## config.mk

```make
export PLATFORM = ihp-sg13g2
export DESIGN_NAME = serial_bit_feeder_flat
export DESIGN_NICKNAME = d
export VERILOG_FILES = /design/src/rtl/serial_bit_feeder_if.sv /design/src/rtl/serial_bit_feeder.sv /design/src/flat_wrapper.sv
export SDC_FILE = /design/constraint.sdc
export NUM_CORES = 1
export LEC_CHECK = 0
export ABC_AREA = 1
export BUFFER_PORTS_ARGS = -buffer_cell sg13g2_buf_2
export CORE_AREA = 20 20 83 86
export DETAILED_ROUTE_END_ITERATION = 8
export DIE_AREA = 0 0 103 106
export GPL_TIMING_DRIVEN = 1
export HOLD_SLACK_MARGIN = 0.1
export PLACE_DENSITY = 0.56
export SYNTH_ARGS = -nofsm -noshare
export SYNTH_HDL_FRONTEND = slang
export SYNTH_SLANG_ARGS = --single-unit
```

## constraint.sdc

```tcl
create_clock -name clk -period 1.08 [get_ports clk]
set_clock_uncertainty 0.05 [all_clocks]
set_input_delay 0.216 -clock clk [delete_from_list [all_inputs] [get_ports clk]]
set_output_delay 0.216 -clock clk [all_outputs]
set_load 0.02 [all_outputs]
```

## src/rtl/serial_bit_feeder_if.sv

```systemverilog
// Word-in / bit-out bundle for serial_bit_feeder.
// The slave modport is the feeder's view; the master modport is the word source and detector's view.
interface serial_bit_feeder_if #(
  parameter int WIDTH = 8
);
  localparam int CW = $clog2(WIDTH);

  logic [WIDTH-1:0] in_data;
  logic             in_valid;
  logic             in_ready;
  logic             X;
  logic             x_valid;
  logic             last_bit;
  logic [CW-1:0]    bit_idx;
  logic             busy;

  modport master (
    output in_data, in_valid,
    input  in_ready, X, x_valid, last_bit, bit_idx, busy
  );

  modport slave (
    input  in_data, in_valid,
    output in_ready, X, x_valid, last_bit, bit_idx, busy
  );
endinterface

```

## src/rtl/serial_bit_feeder.sv

```systemverilog
// Parallel-to-serial front end: WIDTH-bit words in, MSB-first bits out on X for the sequence detector.
// Define SERIAL_FEEDER_PARITY_EN to append an even-parity bit after each word's LSB.
module serial_bit_feeder #(
  parameter int   WIDTH    = 8,
  parameter logic IDLE_BIT = 1'b1
) (
  input  logic                 clk,
  input  logic                 reset,
  serial_bit_feeder_if.slave   bus
);
  localparam int            CW   = $clog2(WIDTH);
  localparam logic [CW-1:0] LAST = CW'(WIDTH - 1);

  typedef enum logic [1:0] {
    IDLE   = 2'd0,
    SHIFT  = 2'd1
`ifdef SERIAL_FEEDER_PARITY_EN
    ,
    PARITY = 2'd2
`endif
  } state_t;

  state_t           state, state_n;
  logic [WIDTH-1:0] shreg, shreg_n;
  logic [CW-1:0]    cnt, cnt_n;
`ifdef SERIAL_FEEDER_PARITY_EN
  logic             par, par_n;
`endif

  logic          ready;
  logic          accept;
  logic          x_bit;
  logic          x_vld;
  logic          lb;
  logic [CW-1:0] idx;

  always_ff @(posedge clk or posedge reset) begin
    if (reset) begin
      state <= IDLE;
      shreg <= {WIDTH{IDLE_BIT}};
      cnt   <= '0;
`ifdef SERIAL_FEEDER_PARITY_EN
      par   <= 1'b0;
`endif
    end else begin
      state <= state_n;
      shreg <= shreg_n;
      cnt   <= cnt_n;
`ifdef SERIAL_FEEDER_PARITY_EN
      par   <= par_n;
`endif
    end
  end

  always_comb begin
    state_n = state;
    shreg_n = shreg;
    cnt_n   = cnt;
`ifdef SERIAL_FEEDER_PARITY_EN
    par_n   = par;
`endif
    ready   = 1'b0;
    x_bit   = IDLE_BIT;
    x_vld   = 1'b0;
    lb      = 1'b0;
    idx     = '0;

    case (state)
      IDLE: begin
        ready = 1'b1;
      end

      SHIFT: begin
        x_bit   = shreg[WIDTH-1];
        x_vld   = 1'b1;
        idx     = cnt;
        shreg_n = {shreg[WIDTH-2:0], IDLE_BIT};
        cnt_n   = cnt + CW'(1);
        if (cnt == LAST) begin
          cnt_n = '0;
`ifdef SERIAL_FEEDER_PARITY_EN
          state_n = PARITY;
`else
          // LSB cycle doubles as the reload window for zero-gap streaming
          lb      = 1'b1;
          ready   = 1'b1;
          state_n = IDLE;
`endif
        end
      end

`ifdef SERIAL_FEEDER_PARITY_EN
      PARITY: begin
        x_bit   = par;
        x_vld   = 1'b1;
        lb      = 1'b1;
        ready   = 1'b1;
        state_n = IDLE;
      end
`endif

      default: begin
        state_n = IDLE;
      end
    endcase

    // A new word overrides the fall-back to IDLE chosen above
    accept = bus.in_valid && ready && !reset;
    if (accept) begin
      shreg_n = bus.in_data;
      cnt_n   = '0;
`ifdef SERIAL_FEEDER_PARITY_EN
      par_n   = ^bus.in_data;
`endif
      state_n = SHIFT;
    end
  end

  assign bus.in_ready = ready && !reset;
  assign bus.X        = x_bit;
  assign bus.x_valid  = x_vld;
  assign bus.last_bit = lb;
  assign bus.bit_idx  = idx;
  assign bus.busy     = (state != IDLE);

endmodule

```

## src/flat_wrapper.sv

```systemverilog
// flat-port wrapper written by rule: the top's interface ports become plain ports
module serial_bit_feeder_flat 
#(
  parameter int   WIDTH    = 8,
  parameter logic IDLE_BIT = 1'b1
)
  (clk, reset, bus_in_data, bus_in_valid, bus_in_ready, bus_X, bus_x_valid, bus_last_bit, bus_bit_idx, bus_busy);
  serial_bit_feeder_if #(.WIDTH(WIDTH)) bus_i ();
  input  logic clk;
  input  logic reset;
  input wire logic [$bits(bus_i.in_data)-1:0] bus_in_data;
  input wire logic [$bits(bus_i.in_valid)-1:0] bus_in_valid;
  output wire logic [$bits(bus_i.in_ready)-1:0] bus_in_ready;
  output wire logic [$bits(bus_i.X)-1:0] bus_X;
  output wire logic [$bits(bus_i.x_valid)-1:0] bus_x_valid;
  output wire logic [$bits(bus_i.last_bit)-1:0] bus_last_bit;
  output wire logic [$bits(bus_i.bit_idx)-1:0] bus_bit_idx;
  output wire logic [$bits(bus_i.busy)-1:0] bus_busy;
  assign bus_i.in_data = bus_in_data;
  assign bus_i.in_valid = bus_in_valid;
  assign bus_in_ready = bus_i.in_ready;
  assign bus_X = bus_i.X;
  assign bus_x_valid = bus_i.x_valid;
  assign bus_last_bit = bus_i.last_bit;
  assign bus_bit_idx = bus_i.bit_idx;
  assign bus_busy = bus_i.busy;
  serial_bit_feeder #(.WIDTH(WIDTH), .IDLE_BIT(IDLE_BIT)) u_core (.clk(clk), .reset(reset), .bus(bus_i));
endmodule
```

==> metrics.txt <==
# TYPE chip_impl_metric gauge
chip_impl_info{name="run_status",value="complete, no violations"} 1
chip_impl_metric{name="num_rows",unit=""} 16
chip_impl_metric{name="total_power",unit="mW"} 1.911
chip_impl_metric{name="clk_path_buf_depth",unit=""} 2
chip_impl_metric{name="post-dp-hpwl",unit="mm"} 1.976
chip_impl_metric{name="finalSetupViolCount",unit=""} 0
chip_impl_metric{name="critical_path.max_stage_delay",unit="ps"} 210
chip_impl_metric{name="remaining_global_route_overflow",unit=""} 0
chip_impl_metric{name="synth.lib_cells_used.distinct",unit=""} 17
chip_impl_info{name="top_post_synthesis_cells_by_area",value="sg13g2_dfrbpq_1 (47%), sg13g2_nand2_2 (14%), sg13g2_nand2_1 (13%), sg13g2_nand4_1 (6.1%), sg13g2_inv_1 (3.1%)"} 1
chip_impl_metric{name="global_route_wire_length_before_repair",unit="mm"} 4.010
chip_impl_metric{name="drc_violation_count_after_routing",unit=""} 0
chip_impl_info{name="crit_type",value="reg -> out"} 1
chip_impl_metric{name="power.leakage",unit="nW"} 145.9
chip_impl_metric{name="final_max_slew_viol_count",unit=""} 0
chip_impl_metric{name="fmaxAchievable",unit="MHz"} 982.1
chip_impl_metric{name="detail_route.first_pass.iterations",unit=""} 4
chip_impl_metric{name="drt_iter0_markers",unit=""} 30
chip_impl_metric{name="via_count_of_the_first_global_routing_pass",unit=""} 665
chip_impl_info{name="leading_cell_type_in_the_layout_fill_and_taps_excluded",value="sg13g2_buf_2"} 1
chip_impl_metric{name="vias_cell",unit=""} 5.282
chip_impl_metric{name="numClockSinks",unit=""} 12
chip_impl_metric{name="final_nets",unit=""} 130
chip_impl_metric{name="n_tap_cell",unit=""} 0
chip_impl_metric{name="io_buffer_count",unit=""} 18
chip_impl_info{name="rsz0062_at_grt",value="false"} 1
chip_impl_metric{name="grt_start_max_net_pins",unit=""} 9
chip_impl_metric{name="synth_seq_cells",unit=""} 12
chip_impl_metric{name="routed_wire_length_per_instance",unit="microns"} 21.13
chip_impl_metric{name="number_of_antenna_violations_at_the_first_check_in_global_routing",unit=""} 0
chip_impl_metric{name="finalCritPeriodShare",unit="%"} 94.28
chip_impl_metric{name="n_fill_cell",unit=""} 256
chip_impl_metric{name="final_core_area_utilization",unit="%"} 40.48
chip_impl_info{name="hp-class",value="in -> reg"} 1
chip_impl_metric{name="synthesis.area_per_instance",unit="sq um"} 14.86
chip_impl_metric{name="chipWidth",unit="microns"} 103
chip_impl_metric{name="synth_top_cell_area_share",unit="%"} 47.09
chip_impl_metric{name="gp_congestion",unit=""} 0.4972
chip_impl_metric{name="mappedNetlistNets",unit=""} 95
chip_impl_metric{name="clk_pin_slew_worst_paths",unit="ps"} 70
chip_impl_metric{name="final_hold_violations",unit=""} 0
chip_impl_metric{name="max_cap_viol_count",unit=""} 0
chip_impl_metric{name="syn-instance-count",unit=""} 84
chip_impl_metric{name="cp_data_arrival_time",unit="ps"} 750
chip_impl_metric{name="tritoncts.num_buffers",unit=""} 3
chip_impl_metric{name="worstPathMaxFanout",unit=""} 5
chip_impl_metric{name="power.density",unit="mW/mm^2"} 1251
chip_impl_metric{name="crit_path_buffers_inverters",unit=""} 3
chip_impl_metric{name="syn2layout_area_growth",unit="%"} 22.38
chip_impl_metric{name="tightest_slew",unit="ps"} 187.1
chip_impl_metric{name="clk-insertion-delay-late",unit="ps"} 170
chip_impl_metric{name="num_antenna_cells",unit=""} 0
chip_impl_metric{name="detail-route-antenna-nets",unit=""} 0
chip_impl_info{name="startpoint_type",value="flop"} 1
chip_impl_metric{name="fanout_violations",unit=""} 0
chip_impl_metric{name="starting_utilization_of_the_core_area",unit="%"} 33.08
chip_impl_metric{name="multiInputGateArea",unit="sq um"} 555.2
chip_impl_info{name="crit_path_cell_trace",value="buf_8 > buf_1 > a21oi_1 > buf_2"} 1
chip_impl_metric{name="pin_count",unit=""} 19
chip_impl_metric{name="slew_headroom",unit="%"} 92.54
chip_impl_metric{name="seqCellArea",unit="sq um"} 595.1
chip_impl_metric{name="globalRouteTotalUtil",unit="%"} 3.362
chip_impl_metric{name="ff2ff_setup_slack",unit="ps"} 90
chip_impl_info{name="critical-path-top-delay-family",value="buffers and inverters"} 1
chip_impl_metric{name="fin_crit",unit="ps"} 1018
chip_impl_info{name="clock_tree_root",value="sg13g2_buf_2"} 1
chip_impl_info{name="mostFrequentLayoutCells",value="sg13g2_buf_2 (26), sg13g2_nand2_1 (23), sg13g2_nand2_2 (16)"} 1
chip_impl_metric{name="timing.critical_path.required",unit="ps"} 810
chip_impl_metric{name="post_route_cells_drive_above_1_share",unit="%"} 41.88
chip_impl_metric{name="detail_route.wirelength",unit="mm"} 2.472
chip_impl_info{name="tritoncts_clock_tree",value="built"} 1
chip_impl_info{name="crit_slowest_cell",value="sg13g2_dfrbpq_2"} 1
chip_impl_metric{name="timing.setup.tns",unit="ps"} 0
chip_impl_metric{name="cts-htree-levels",unit=""} 1
chip_impl_metric{name="yosysSeqAreaShare",unit="%"} 47.09
chip_impl_info{name="synthDominantAreaCellType",value="sg13g2_dfrbpq_1"} 1
chip_impl_metric{name="placeableCoreArea",unit="sq mm"} 0.003774
chip_impl_metric{name="yosys_warnings",unit=""} 1
chip_impl_metric{name="vias_after_detailed_routing",unit=""} 618
chip_impl_metric{name="syn-cell-area",unit="sq mm"} 0.001248
chip_impl_metric{name="floorplan.die_area",unit="sq mm"} 0.01092
chip_impl_metric{name="power.ir.vdd_worst",unit="V"} 0.01471
chip_impl_metric{name="die_h",unit="microns"} 106
chip_impl_info{name="kind_of_end_point_of_the_critical_path",value="output port"} 1
==> metrics by stage <==
stage | std cells | setup WS, ps | cell area [sq um] | hold WS (ps)
global route | 117 | 2.691 | 1528 | 130.3
finish | 117 | 61.76 | 1528 | 138.9
detailed placement | 109 | 43.48 | 1435 | 230.9
CTS | 112 | 22.12 | 1466 | 129.8
floorplan | 84 | 156.8 | 1248 | 215.7
global placement | 109 | 109.4 | 1435 | 230.1
==> cell families (layout without fill, tap and decap cells) <==
family	after synthesis	in the layout	synth area share [%]
flip-flops	12	12	47.09
AO/OA/AOI/OAI	5	5	4.212
buffers and inverters	12	45	8.430
AND/OR/NAND/NOR	55	55	40.26
==> synth_stat cells (all sizes together) <==
cell type   n
o21ai       1
and3        2
nand4       7
buf         4
inv         8
a22oi       1
a21oi       3
nand2b      3
nand3       2
nand2      39
nor2        2
dfrbpq     12
==> where the power goes <==
part	switching (mW)	internal, mW	total (mW)
Clock	0.0906	0.0557	0.146
Combinational	0.445	0.359	0.804
Sequential	0.0703	0.891	0.961
==> what timing repair did <==
item | CTS | global route
endpoints found under the setup margin | 2 | 9
setup buffers | 0 | 5
gates resized for setup | 2 | 5
pin swaps | 0 | 2
hold buffers | 0 | 0
==> layout make-up <==
| cell class | count | area share [%] |
|---|---|---|
| inverters | 8 | 2.969 |
| flip-flops and latches | 12 | 38.95 |
| multi-input cells | 60 | 36.34 |
| clock buffers | 3 | 1.781 |
| repair buffers | 34 | 19.95 |
==> state kept, by name, indices dropped and copies added (netlist names) <==
name,flops
u_core.shreg,8
u_core.cnt,3
u_core.state,1
==> worst register-to-register path, delay by kind of cell (launching register included) <==
kind	cells	stage delay (ps)
flip-flops	1	210
AND/OR/NAND/NOR	6	490
buffers and inverters	1	140
==> metal layers <==
layer / track usage [%] / vias up / wire length (microns)
Metal1: - / 342 / -
Metal2: 7.954 / 267 / 1244
Metal3: 5.793 / 9 / 1190
Metal4: 0 / 0 / 38
Metal5: 0 / - / 0
==> path summary, 6_finish.rpt <==
kind,from,to,cells after the start
worst max-delay path,u_core.state[0],bus_in_ready,4
worst min-delay path,bus_in_data[0],u_core.shreg[0],2
worst max register to register,u_core.cnt[0],u_core.shreg[2],7
worst min register to register,u_core.shreg[0],u_core.shreg[0],2
max in group asynchronous,reset,u_core.shreg[2],4
min in group asynchronous,reset,u_core.shreg[5],2
Note: power is estimated with default switching activity, not from simulation.
